--- config.mk ---
export PLATFORM = asap7
export DESIGN_NAME = fetch_controller
export DESIGN_NICKNAME = d
export VERILOG_FILES = /design/src/rtl/fetch_controller.sv
export SDC_FILE = /design/constraint.sdc
export NUM_CORES = 1
export LEC_CHECK = 0
export ABC_AREA = 1
export ABC_CLOCK_PERIOD_IN_PS = 370
export BUFFER_PORTS_ARGS = -buffer_cell BUFx2_ASAP7_75t_R
export CAP_MARGIN = 10
export CORE_UTILIZATION = 32
export CORNER = WC
export CTS_BUF_LIST = BUFx8_ASAP7_75t_R BUFx16f_ASAP7_75t_R
export CTS_CLUSTER_DIAMETER = 30
export DETAILED_ROUTE_END_ITERATION = 8
export GPL_TIMING_DRIVEN = 0
export PLACE_DENSITY = 0.52
export SLEW_MARGIN = 20
export SYNTH_ARGS = -nofsm -noshare
export SYNTH_HDL_FRONTEND = slang
export SYNTH_SLANG_ARGS = --single-unit
--- constraint.sdc ---
# times in ps, capacitances in fF
create_clock -name clk -period 370 [get_ports clk]
set_input_delay 37 -clock clk [delete_from_list [all_inputs] [get_ports clk]]
set_output_delay 37 -clock clk [all_outputs]
set_load 2 [all_outputs]
--- src/rtl/fetch_controller.sv ---
`default_nettype none
// ============================================================================
// Module      : fetch_controller
// Description : Fetch-stage sequencer for a 5-stage RV32I pipeline. Issues
//               instruction-memory requests over a req/gnt/rvalid handshake,
//               steers the PC register (stall / redirect), tracks in-flight
//               fetches, buffers returned instructions in order and hands
//               them to decode under back-pressure. Wrong-path fetches are
//               discarded after a redirect from Execute.
// Revision    : 1.0 - initial release
// ============================================================================
module fetch_controller #(
  parameter int          MAX_OUTSTANDING = 2,
  parameter logic [31:0] NOP_INSTR       = 32'h00000013
) (
  input  logic        clk,
  input  logic        rst,
  // PC register interface
  input  logic [31:0] pcf,
  output logic        stall_f,
  output logic        pc_src_f,
  output logic [31:0] pc_target_f,
  // redirect from Execute
  input  logic        pc_src_e,
  input  logic [31:0] pc_target_e,
  // instruction memory
  output logic        imem_req,
  output logic [31:0] imem_addr,
  input  logic        imem_gnt,
  input  logic        imem_rvalid,
  input  logic [31:0] imem_rdata,
  // decode interface
  input  logic        stall_d,
  output logic        valid_d,
  output logic [31:0] instr_d,
  output logic [31:0] pc_d
);

  // Counter width holds 0..MAX_OUTSTANDING; pointer width indexes the queues.
  localparam int CW = $clog2(MAX_OUTSTANDING + 1);
  localparam int PW = (MAX_OUTSTANDING > 1) ? $clog2(MAX_OUTSTANDING) : 1;

  localparam logic [PW-1:0] c_last_ptr = PW'(MAX_OUTSTANDING - 1);
  localparam logic [CW:0]   c_max      = (CW + 1)'(MAX_OUTSTANDING);

  // --------------------------------------------------------------------------
  // State
  // --------------------------------------------------------------------------
  logic [CW-1:0] r_outstanding;   // requests granted but not yet answered
  logic [CW-1:0] r_kill;          // in-flight responses still to be discarded

  // PC tags of in-flight requests; occupancy always equals r_outstanding
  logic [31:0]   r_tag_mem [MAX_OUTSTANDING];
  logic [PW-1:0] r_tag_wr;
  logic [PW-1:0] r_tag_rd;

  // In-order output queue of {pc, instr} waiting for decode
  logic [31:0]   r_q_pc    [MAX_OUTSTANDING];
  logic [31:0]   r_q_instr [MAX_OUTSTANDING];
  logic [PW-1:0] r_q_wr;
  logic [PW-1:0] r_q_rd;
  logic [CW-1:0] r_q_count;

  // --------------------------------------------------------------------------
  // Combinational control
  // --------------------------------------------------------------------------
  logic w_credit_ok;
  logic w_req;
  logic w_accept;
  logic w_rsp;
  logic w_push;
  logic w_valid;
  logic w_pop;

  // Circular pointer advance for a queue whose depth need not be a power of 2
  function automatic logic [PW-1:0] next_ptr(input logic [PW-1:0] ptr);
    return (ptr == c_last_ptr) ? '0 : ptr + PW'(1);
  endfunction

  // A new request needs a free slot counting both in-flight and buffered
  // entries, so a returning response always finds room in the output queue.
  assign w_credit_ok = ({1'b0, r_outstanding} + {1'b0, r_q_count}) < c_max;
  assign w_req       = !rst && !pc_src_e && w_credit_ok;
  assign w_accept    = w_req && imem_gnt;

  // A response with nothing in flight is a stale one (e.g. from before reset)
  assign w_rsp       = imem_rvalid && (r_outstanding != '0);

  // Responses are kept only when not being killed and not during a redirect
  assign w_push      = w_rsp && (r_kill == '0) && !pc_src_e;

  assign w_valid     = !rst && (r_q_count != '0);
  assign w_pop       = w_valid && !stall_d && !pc_src_e;

  assign imem_req    = w_req;
  assign imem_addr   = pcf;

  // The PC advances once per accepted request and loads the target on redirect
  assign pc_src_f    = !rst && pc_src_e;
  assign pc_target_f = pc_target_e;
  assign stall_f     = rst || !(w_accept || pc_src_e);

  assign valid_d     = w_valid;
  assign instr_d     = w_valid ? r_q_instr[r_q_rd] : NOP_INSTR;
  assign pc_d        = w_valid ? r_q_pc[r_q_rd]    : 32'h0;

  // --------------------------------------------------------------------------
  // Sequential logic
  // --------------------------------------------------------------------------

  // Outstanding count: +1 per accept, -1 per answered response
  always_ff @(posedge clk) begin
    if (rst) begin
      r_outstanding <= '0;
    end else begin
      case ({w_accept, w_rsp})
        2'b10:   r_outstanding <= r_outstanding + CW'(1);
        2'b01:   r_outstanding <= r_outstanding - CW'(1);
        default: r_outstanding <= r_outstanding;
      endcase
    end
  end

  // Kill count: on redirect every request still in flight after this cycle
  // becomes wrong-path; a recomputed value replaces any earlier one.
  always_ff @(posedge clk) begin
    if (rst) begin
      r_kill <= '0;
    end else if (pc_src_e) begin
      r_kill <= r_outstanding - CW'(w_rsp);
    end else if (w_rsp && (r_kill != '0)) begin
      r_kill <= r_kill - CW'(1);
    end
  end

  // Tag FIFO pointers: push on accept, pop on every answered response so
  // tags stay aligned even through killed responses.
  always_ff @(posedge clk) begin
    if (rst) begin
      r_tag_wr <= '0;
      r_tag_rd <= '0;
    end else begin
      if (w_accept) begin
        r_tag_wr <= next_ptr(r_tag_wr);
      end
      if (w_rsp) begin
        r_tag_rd <= next_ptr(r_tag_rd);
      end
    end
  end

  // Tag FIFO storage: remember the PC of each accepted request
  always_ff @(posedge clk) begin
    if (w_accept) begin
      r_tag_mem[r_tag_wr] <= pcf;
    end
  end

  // Output queue pointers and count; a redirect flushes everything
  always_ff @(posedge clk) begin
    if (rst || pc_src_e) begin
      r_q_wr    <= '0;
      r_q_rd    <= '0;
      r_q_count <= '0;
    end else begin
      if (w_push) begin
        r_q_wr <= next_ptr(r_q_wr);
      end
      if (w_pop) begin
        r_q_rd <= next_ptr(r_q_rd);
      end
      case ({w_push, w_pop})
        2'b10:   r_q_count <= r_q_count + CW'(1);
        2'b01:   r_q_count <= r_q_count - CW'(1);
        default: r_q_count <= r_q_count;
      endcase
    end
  end

  // Output queue storage: capture the returned instruction with its PC tag
  always_ff @(posedge clk) begin
    if (w_push) begin
      r_q_pc[r_q_wr]    <= r_tag_mem[r_tag_rd];
      r_q_instr[r_q_wr] <= imem_rdata;
    end
  end

endmodule
`default_nettype wire

==> results_dict.tcl, run 1 <==
set metrics [dict create \
    instances_no_fill 1933 \
    fin_crit_ps 464.5 \
    synth_fp_nets 1422 \
    rows 80 \
    crit_path_end_kind "primary output" \
    clockBufferDepth 3 \
    first_pass_iters 3 \
    m4_usage_pct 1.726 \
    pwr-share-seq_pct 44.9 \
    p_leak_nw 3381 \
    placed_area_um2 171.7 \
    slew_headroom_pct 60.01 \
    core_area_um2 468.9 \
    netlist_area_um2 151.7 \
    busiest_layer "M2" \
    antenna_left 0 \
    grt_first_pass_wirelength_um 5847 \
    numCtsBuffers 14 \
    cts.sinks 204 \
    gp_congestion 0.5422 \
    areaGrowthSynthToFinish_pct 42.44 \
    cp.arrival_ps 428 \
    synth_largest_area_cell "DFFHQNx1" \
    gr-total-overflow 0 \
    grt_setup_unrepaired "true" \
    maxCapViolCount 0 \
    grt_use_m3_pct 16.23 \
    ys_types 26 \
    dpl.cell_count 1680 \
    setup_slack_ps -94.54 \
    io-pin-count 234 \
    drt_wl_total_um 3973 \
    async_flop_share_pct 0 \
    skew_ps 9.758 \
    dp_hpwl_um 2682 \
    grt_use_total_pct 8.195 \
    ys_ff_latch 204 \
    die-height_um 23.77 \
    path_max_fanout 5 \
    chipWidth_um 23.77 \
    finalHoldViolCount 0 \
    vias 11790 \
    period_share_pct 125.6 \
    synth_xor_xnor_area_share_pct 0.3172 \
    critical_path_class "reg2out" \
    synthCells 1320 \
    start_util_pct 32.34 \
    switching_share_pct 30.49 \
    status "finished with violations" \
    maxSlewViolCount 0 \
    cts_tree "done" \
    fillers 2451 \
    drive_gt1_share_pct 46.42 \
    grt_max_degree 22 \
    yosysWarnings 1 \
    yosys-top-cells-count "265 x INVx1, 204 x DFFHQNx1, 172 x NOR2x1" \
    multi_input_area_um2 74.98 \
    synth_comb_area_leader "compound AO/OA/AOI/OAI gates" \
    ys_top_cells_by_area "DFFHQNx1 39%, OAI21x1 10%, NOR2x1 9.9%, AO21x1 9.3%, INVx1 7.6%" \
    worst_pin_slew_ps 128.0 \
    yosys.area.top_type_share_pct 39.22 \
    intPower_mw 1.273 \
    syn_avg_cell_area_um2 0.1149 \
    via_per_inst 6.098 \
    drtIter0Drc 104 \
    portBuffers 200 \
    combPwrFrac_pct 33.2 \
    yosys.area_share.simple_pct 19.67 \
    synth_adder_area_share_pct 0 \
    h-tree-depth 1 \
    regArea_um2 59.49 \
    p_per_area_nw_per_um2 8501 \
    grt.m2_usage_pct 20.09 \
    dp_slack_ps -67.15 \
    worst_setup_path_start_kind "flop" \
    setup_viol 262 \
    drc 0 \
    vdd_drop_max_mv 5.593 \
    fin_area_um2 216.0 \
    cts-root-buf "BUFx8" \
    fmax_ghz 2.153 \
    violations "negative setup slack" \
    routedWlPerCell_um 2.055 \
    synth_compound_area_share_pct 24.61 \
    nNetsFinal 1868 \
    clk_pin_slew_ps 22 \
    tns_ps -11163 \
    grt_pass1_vias 10830 \
    n_antenna_cell 0 \
    fp.dieArea_um2 565.0 \
    clkPwrFrac_pct 21.8 \
    p_sw_mw 0.5600 \
    synth_most_common_cell "INVx1" \
    clock_latency_ps 117 \
    worstPathRequired_ps 333 \
    ys.flop_type "DFFHQNx1" \
    ys_seq_area_share_pct 39.22 \
    holdCritPathClass "in2reg" \
]
-- stage by stage --
stage / hold WS [ps] / power, mW / utilization, %
floorplan: 50.77 / 1.275 / -
global placement: 59.85 / 1.345 / 36.61
detailed placement: 59.71 / 1.349 / 36.61
CTS: 0.01603 / 1.807 / 43.75
global route: 1.233 / 1.898 / 46.07
finish: 3.560 / 1.836 / 46.07
-- layout make-up --
| type | count | share of cell area, % |
|---|---|---|
| multi-input combinational | 706 | 34.71 |
| sequential | 204 | 27.54 |
| timing repair buffer | 431 | 19.04 |
| buffer | 141 | 8.416 |
| inverter | 268 | 5.656 |
| clock buffer | 17 | 2.187 |
| tap | 160 | 2.160 |
| clock inverter | 6 | 0.2970 |
-- worst max-delay path: stages, from the launching register on --
cell,delay [ps]
DFFHQNx1,83
BUFx3,39
NAND2x2,29
AND2x6,55
BUFx12f,38
NAND2x2,16
INVx1,14
BUFx3,27
-- sequential cells by signal, indices dropped and copies added (netlist names), named ones only --
| signal | count |
|---|---|
| r_q_instr | 64 |
| r_q_pc | 64 |
| r_tag_mem | 64 |
| r_kill | 2 |
| r_outstanding | 2 |
| r_q_count | 2 |
| r_q_rd | 1 |
| r_q_wr | 1 |
| r_tag_rd | 1 |
| r_tag_wr | 1 |
-- power by group through the flow --
stage	combinational [mW]	sequential [mW]	clock [mW]
final	0.610	0.825	0.401
after global routing	0.643	0.832	0.423
after CTS	0.574	0.826	0.407
after detailed placement	0.509	0.841	0
after global placement	0.505	0.840	0
after floorplan	0.439	0.835	0
-- path summary, 6_finish.rpt --
| path | from | endpoint | slack [ps] | cells after the start |
|---|---|---|---|---|
| setup / recovery | r_q_count[1] | pc_d[10] | -95 | 7 |
| hold / removal | imem_gnt | r_outstanding[1] | 4 | 5 |
| setup reg to reg | r_outstanding[0] | r_q_pc[1][7] | -56 | 10 |
| hold reg to reg | r_tag_mem[1][6] | r_tag_mem[1][6] | 91 | 3 |
-- cell families (layout without fill, tap and decap cells) --
kind of cell,after synthesis,after routing
flip-flops,204,204
XOR/XNOR,3,3
buffers and inverters,413,863
AND/OR/NAND/NOR,332,335
AO/OA/AOI/OAI,368,368
-- cells in the final DEF, fill, tap and decap left out, types with 4 or more instances in the layout --
| cell | synthesis | final |
|---|---|---|
| OR3x1 | 4 | 4 |
| NAND2x1 | 111 | 38 |
| BUFx4f | 2 | 4 |
| NOR2x2 | 2 | 46 |
| INVx2 | 1 | 28 |
| AO21x1 | 161 | 161 |
| NAND3x1 | 4 | 4 |
| AND3x1 | 30 | 30 |
| BUFx12f | 2 | 59 |
| BUFx2 | 108 | 373 |
| AOI21x1 | 9 | 9 |
| DFFHQNx1 | 204 | 204 |
| NOR2x1 | 172 | 128 |
| OA21x2 | 39 | 39 |
| INVx1 | 265 | 240 |
| BUFx3 | 12 | 62 |
| BUFx8 | 0 | 5 |
| BUFx6f | 21 | 73 |
| AO21x2 | 27 | 27 |
| OAI21x1 | 131 | 131 |
| NAND2x2 | 5 | 79 |
| BUFx16f | 0 | 12 |
| INVx3 | 2 | 4 |
-- metal layers --
metal,vias to the layer above,wire length (um)
M1,4854,-
M2,6266,1735
M3,520,1844
M4,148,246
M5,0,147
M6,0,0
M7,-,0
-- timing repair --
item,in CTS,in global routing
hold buffers,136,1
setup buffers,36,33
endpoints found under the hold margin,136,1
pin swaps,52,30
setup endpoints to repair,261,262
resized for setup,317,182
gates cloned,24,12
(Power assumes the default switching activity.)
==> run 2: changes to the inputs <==
--- a/config.mk
+++ b/config.mk
@@ -11,7 +11,6 @@
 export CAP_MARGIN = 10
 export CORE_UTILIZATION = 32
 export CORNER = WC
-export CTS_BUF_LIST = BUFx8_ASAP7_75t_R BUFx16f_ASAP7_75t_R
 export CTS_CLUSTER_DIAMETER = 30
 export DETAILED_ROUTE_END_ITERATION = 8
 export GPL_TIMING_DRIVEN = 0
==> run 2 against run 1 <==
The run still ends with negative setup slack unresolved. First-iteration DRC count is 4.8% higher. Sequential cell count unchanged. Maximum frequency decreased by 0.34%. Sequential power hardly changed. Design area is 0.65% higher. Via count barely moved. Core utilization grew 0.30 points. Power rose by 0.75%. Register-to-register slack worse by 7 ps. Sequential share of layout area fell by 0.18 points. Clock power rose by 5.0%. Global-route usage about the same. Critical path type unchanged. Largest power group unchanged.
==> results_dict.tcl, run 2 (same netlist as run 1, synthesis figures left out) <==
set metrics [dict create \
    period_share_pct 126.0 \
    antenna_left 0 \
    fin_util_pct 46.37 \
    first_pass_iters 3 \
    slew_headroom_pct 60.25 \
    r2r_start "r_outstanding[0]" \
    gr-total-overflow 0 \
    ff2ff_path_depth 10 \
    drc 0 \
    worst_setup_path_start_kind "flop" \
    grt_pass1_vias 10840 \
    layout.cells.most_common "BUFx2" \
    violations "negative setup slack" \
    path_max_fanout 5 \
    grt_first_pass_wirelength_um 5821 \
    skew_ps 9.386 \
    dp_hpwl_um 2682 \
    maxSlewViolCount 0 \
    grt_max_degree 22 \
    clockBufferDepth 3 \
    maxCapViolCount 0 \
    r2r_slack_ps -63 \
    cp.arrival_ps 429 \
    cts-root-buf "BUFx8" \
    rows 80 \
    cts_tree "done" \
    clk_pin_slew_ps 22 \
    reg_top3 "r_q_instr x64, r_q_pc x64, r_tag_mem x64" \
    start_util_pct 32.34 \
    crit_path_end_kind "primary output" \
    finalHoldViolCount 0 \
    drtIter0Drc 109 \
    h-tree-depth 1 \
    hold_slack_ps 3.543 \
    drt_wl_total_um 3981 \
    setup_slack_ps -96.11 \
    n_antenna_cell 0 \
    fmax_ghz 2.145 \
    portBuffers 200 \
    r2r-end "r_q_pc[1][21]" \
    p_leak_nw 3437 \
    p_per_area_nw_per_um2 8509 \
    cts.sinks 204 \
    final_cell_mix "373 x BUFx2, 239 x INVx1, 204 x DFFHQNx1" \
    gp_congestion 0.5422 \
    clock_latency_ps 116 \
    critical_path.startpoint "r_q_count[1]" \
    areaGrowthSynthToFinish_pct 43.37 \
    via_per_inst 6.082 \
    worstPathRequired_ps 333 \
    core_area_um2 468.9 \
    routedWlPerCell_um 2.052 \
    chipWidth_um 23.77 \
    nNetsFinal 1875 \
    grt_setup_unrepaired "true" \
    tns_ps -11296 \
    die-height_um 23.77 \
    vdd_drop_max_mv 5.520 \
    drive_gt1_share_pct 45.73 \
    grt_use_total_pct 8.151 \
    io-pin-count 234 \
    critical_path_class "reg2out" \
    status "finished with violations" \
    vias 11800 \
    fp.dieArea_um2 565.0 \
    holdCritPathClass "in2reg" \
    endpoint "pc_d[1]" \
    worst_pin_slew_ps 127.2 \
    fin_crit_ps 466.1 \
    setup_viol 261 \
    numCtsBuffers 14 \
]
## run 2: what timing repair did
| action | 4_1_cts | 5_1_grt |
|---|---|---|
| hold buffers | 136 | 1 |
| endpoints found under the hold margin | 136 | 1 |
| setup endpoints to repair | 261 | 262 |
| gates cloned | 21 | 19 |
| setup buffers | 37 | 39 |
| pin swaps | 57 | 38 |
| gates resized for setup | 316 | 197 |
## run 2: cell type report
type | count | area (um^2)
fillers | 2452 | 251.5
multi-input cells | 706 | 73.99
flip-flops and latches | 204 | 59.49
repair buffers | 443 | 43.86
plain buffers | 136 | 17.50
inverters | 268 | 12.22
clock buffers | 21 | 5.293
well taps | 160 | 4.666
clock inverters | 2 | 0.4228
## run 2: metrics by stage
stage	power [mW]	instance area [um^2]	setup WS [ps]	cells
floorplan	1.275	152.4	-16.05	1320
global placement	1.345	171.7	-66.75	1680
detailed placement	1.349	171.7	-67.15	1680
CTS	1.827	205.4	-96.10	1896
global route	1.912	217.4	-112.6	1940
finish	1.850	217.4	-96.11	1940
## run 2: worst min path at each step
stage / from / to / slack (ps) / depth (start not counted)
2_1_floorplan: pcf[0] / r_tag_mem[0][0] / 51 / 2
3_3_place_gp: rst / r_tag_wr / 60 / 2
3_5_place_dp: rst / r_tag_wr / 60 / 2
4_1_cts: imem_rdata[11] / r_q_instr[0][11] / 0.07 / 4
5_1_grt: imem_rdata[3] / r_q_instr[0][3] / 1 / 4
6_report: imem_rdata[3] / r_q_instr[0][3] / 4 / 4
## run 2: critical path, stage by stage (launching register included)
cell	delay (ps)
DFFHQNx1	84
BUFx3	39
NAND2x2	29
AND2x6	56
BUFx12f	38
NAND2x2	17
INVx1	14
BUFx3	27
## run 2: per-layer routing
layer	up-vias	global-route usage [%]	wire [um]	part of all wire [%]
M6	0	0	0	0
M4	145	1.726	254	6.4
M2	6276	19.93	1717	43
M3	510	16.27	1871	47
M1	4868	-	-	-
M5	0	1.739	137	3.4
M7	-	0	0	0
## run 2: report_power, final
group          switching (mW)  internal, mW
clock                   0.187         0.234
combinational           0.309         0.291
sequential             0.0582         0.768
total                   0.554          1.29
==> run 3: changes to the inputs <==
==> constraint.sdc (replaced) <==
# times in ps, capacitances in fF
create_clock -name clk -period 370 [get_ports clk]
set_input_delay 0 -clock clk [delete_from_list [all_inputs] [get_ports clk]]
set_output_delay 0 -clock clk [all_outputs]
set_load 2 [all_outputs]
==> run 3 against run 2 <==
The flow still finishes with violations (negative setup slack). Combinational power increased by 3.6%. Critical endpoint is now pc_d[9]. Die area unchanged. Register-to-register slack improved by 22 ps. Largest cell class unchanged. Sequential power is essentially flat. Design area increased by 4.1%.
==> results_dict.tcl, run 3 (same netlist as run 1, synthesis figures left out) <==
set metrics [dict create \
    maxSlewViolCount 0 \
    worst_pin_slew_ps 125.5 \
    io-pin-count 234 \
    drt_wl_total_um 4091 \
    path_cells "BUFx3 -> NAND2x2 -> AND2x6 -> BUFx12f -> NAND2x2 -> INVx1 -> BUFx3" \
    clock_latency_ps 115 \
    portBuffers 200 \
    layout.cells.most_common "BUFx2" \
    path_max_fanout 5 \
    p_leak_nw 3543 \
    p_per_area_nw_per_um2 8272 \
    dp_hpwl_um 2682 \
    skew_ps 9.555 \
    maxCapViolCount 0 \
    finalHoldViolCount 0 \
    drtIter0Drc 113 \
    rows 80 \
    fin_util_pct 48.28 \
    clk_pin_slew_ps 22 \
    core_area_um2 468.9 \
    chipWidth_um 23.77 \
    max_stage_delay_ps 83 \
    h-tree-depth 1 \
    via_per_inst 5.983 \
    grt_setup_unrepaired "true" \
    vdd_drop_max_mv 5.493 \
    power_mw 1.873 \
    period_share_pct 115.5 \
    grt_first_pass_wirelength_um 6014 \
    worst_setup_path_start_kind "flop" \
    grt_pass1_vias 11510 \
    start_util_pct 32.34 \
    numCtsBuffers 14 \
    routedWlPerCell_um 1.989 \
    grt_use_total_pct 8.351 \
    slew_headroom_pct 60.79 \
    holdCritPathClass "in2reg" \
    fp.dieArea_um2 565.0 \
    antenna_left 0 \
    gr-total-overflow 0 \
    drive_gt1_share_pct 50.03 \
    fmax_ghz 2.339 \
    cp.arrival_ps 428 \
    first_pass_iters 3 \
    critical_path_class "reg2out" \
    path_delay_family "buffers and inverters" \
    nNetsFinal 1992 \
    violations "negative setup slack" \
    setup_viol 261 \
    path_buf_inv 4 \
    die-height_um 23.77 \
    reg_top3 "r_q_instr x64, r_q_pc x64, r_tag_mem x64" \
    n_antenna_cell 0 \
    gp_congestion 0.5422 \
    fin_crit_ps 427.5 \
    final_cell_mix "491 x BUFx2, 240 x INVx1, 204 x DFFHQNx1" \
    cts-root-buf "BUFx8" \
    setup_slack_ps -57.52 \
    clockBufferDepth 3 \
    worstPathRequired_ps 370 \
    status "finished with violations" \
    grt_max_degree 22 \
    cpMaxStageDelayCell "DFFHQNx1" \
    vias 12310 \
    crit_path_end_kind "primary output" \
    areaGrowthSynthToFinish_pct 49.26 \
    cts_tree "done" \
    cts.sinks 204 \
    drc 0 \
]
## run 3: changes by cell type in the layout (fill, tap and decap cells not counted), sizes merged
cell,previous run,this run
BUF,600,717
## run 3: through the flow
stage	cell area, um^2	TNS [ps]	instances	hold slack (ps)	setup WS, ps
after global routing	226.4	-11242	2057	0.3139	-75.54
after floorplan	152.4	-746.3	1320	13.77	-16.05
after detailed placement	171.7	-7673	1680	22.71	-56.96
after global placement	171.7	-7588	1680	22.85	-58.04
final	226.4	-7126	2057	3.757	-57.52
after CTS	213.9	-5933	2016	0.03969	-59.10
## run 3: power breakdown
| group | total (mW) | leakage [nW] | internal (mW) | switching [mW] |
|---|---|---|---|---|
| sequential | 0.826 | 602 | 0.768 | 0.0580 |
| clock | 0.421 | 116 | 0.234 | 0.187 |
| combinational | 0.625 | 2820 | 0.305 | 0.318 |
| total | 1.87 | 3540 | 1.31 | 0.563 |
## run 3: layout make-up
| type | instances | area (um^2) |
|---|---|---|
| well taps | 160 | 4.666 |
| inverters | 268 | 12.23 |
| flip-flops and latches | 204 | 59.49 |
| repair buffers | 558 | 51.29 |
| fillers | 2440 | 242.5 |
| plain buffers | 138 | 17.88 |
| clock buffers | 21 | 5.293 |
| clock inverters | 2 | 0.4228 |
| multi-input cells | 706 | 75.10 |
## run 3: tightest hold or removal path, delay by kind of cell
kind,cells,cell delay (ps)
buf+inv,4,104
compound gates,1,35
## run 3: timing repair
action,in CTS,in global routing
cloned,21,22
endpoints found under the hold margin,140,2
setup buffers,41,29
hold buffers,252,2
pin swaps,54,59
setup endpoints to repair,260,263
resized for setup,313,198
## run 3: path summary, 6_finish.rpt
path	startpoint	cells after the start	endpoint	slack, ps
max reg2reg	r_kill[1]	10	r_q_pc[1][0]	-41
max	r_q_count[1]	7	pc_d[9]	-58
min	imem_rdata[2]	5	r_q_instr[1][2]	4
min reg2reg	r_tag_mem[1][11]	3	r_tag_mem[1][11]	91
## run 3: layer usage
metal	global-route usage, %	routed length (um)
M5	1.661	132
M7	0	0
M6	0	0
M3	17.11	1962
M4	1.740	262
M2	20.02	1733
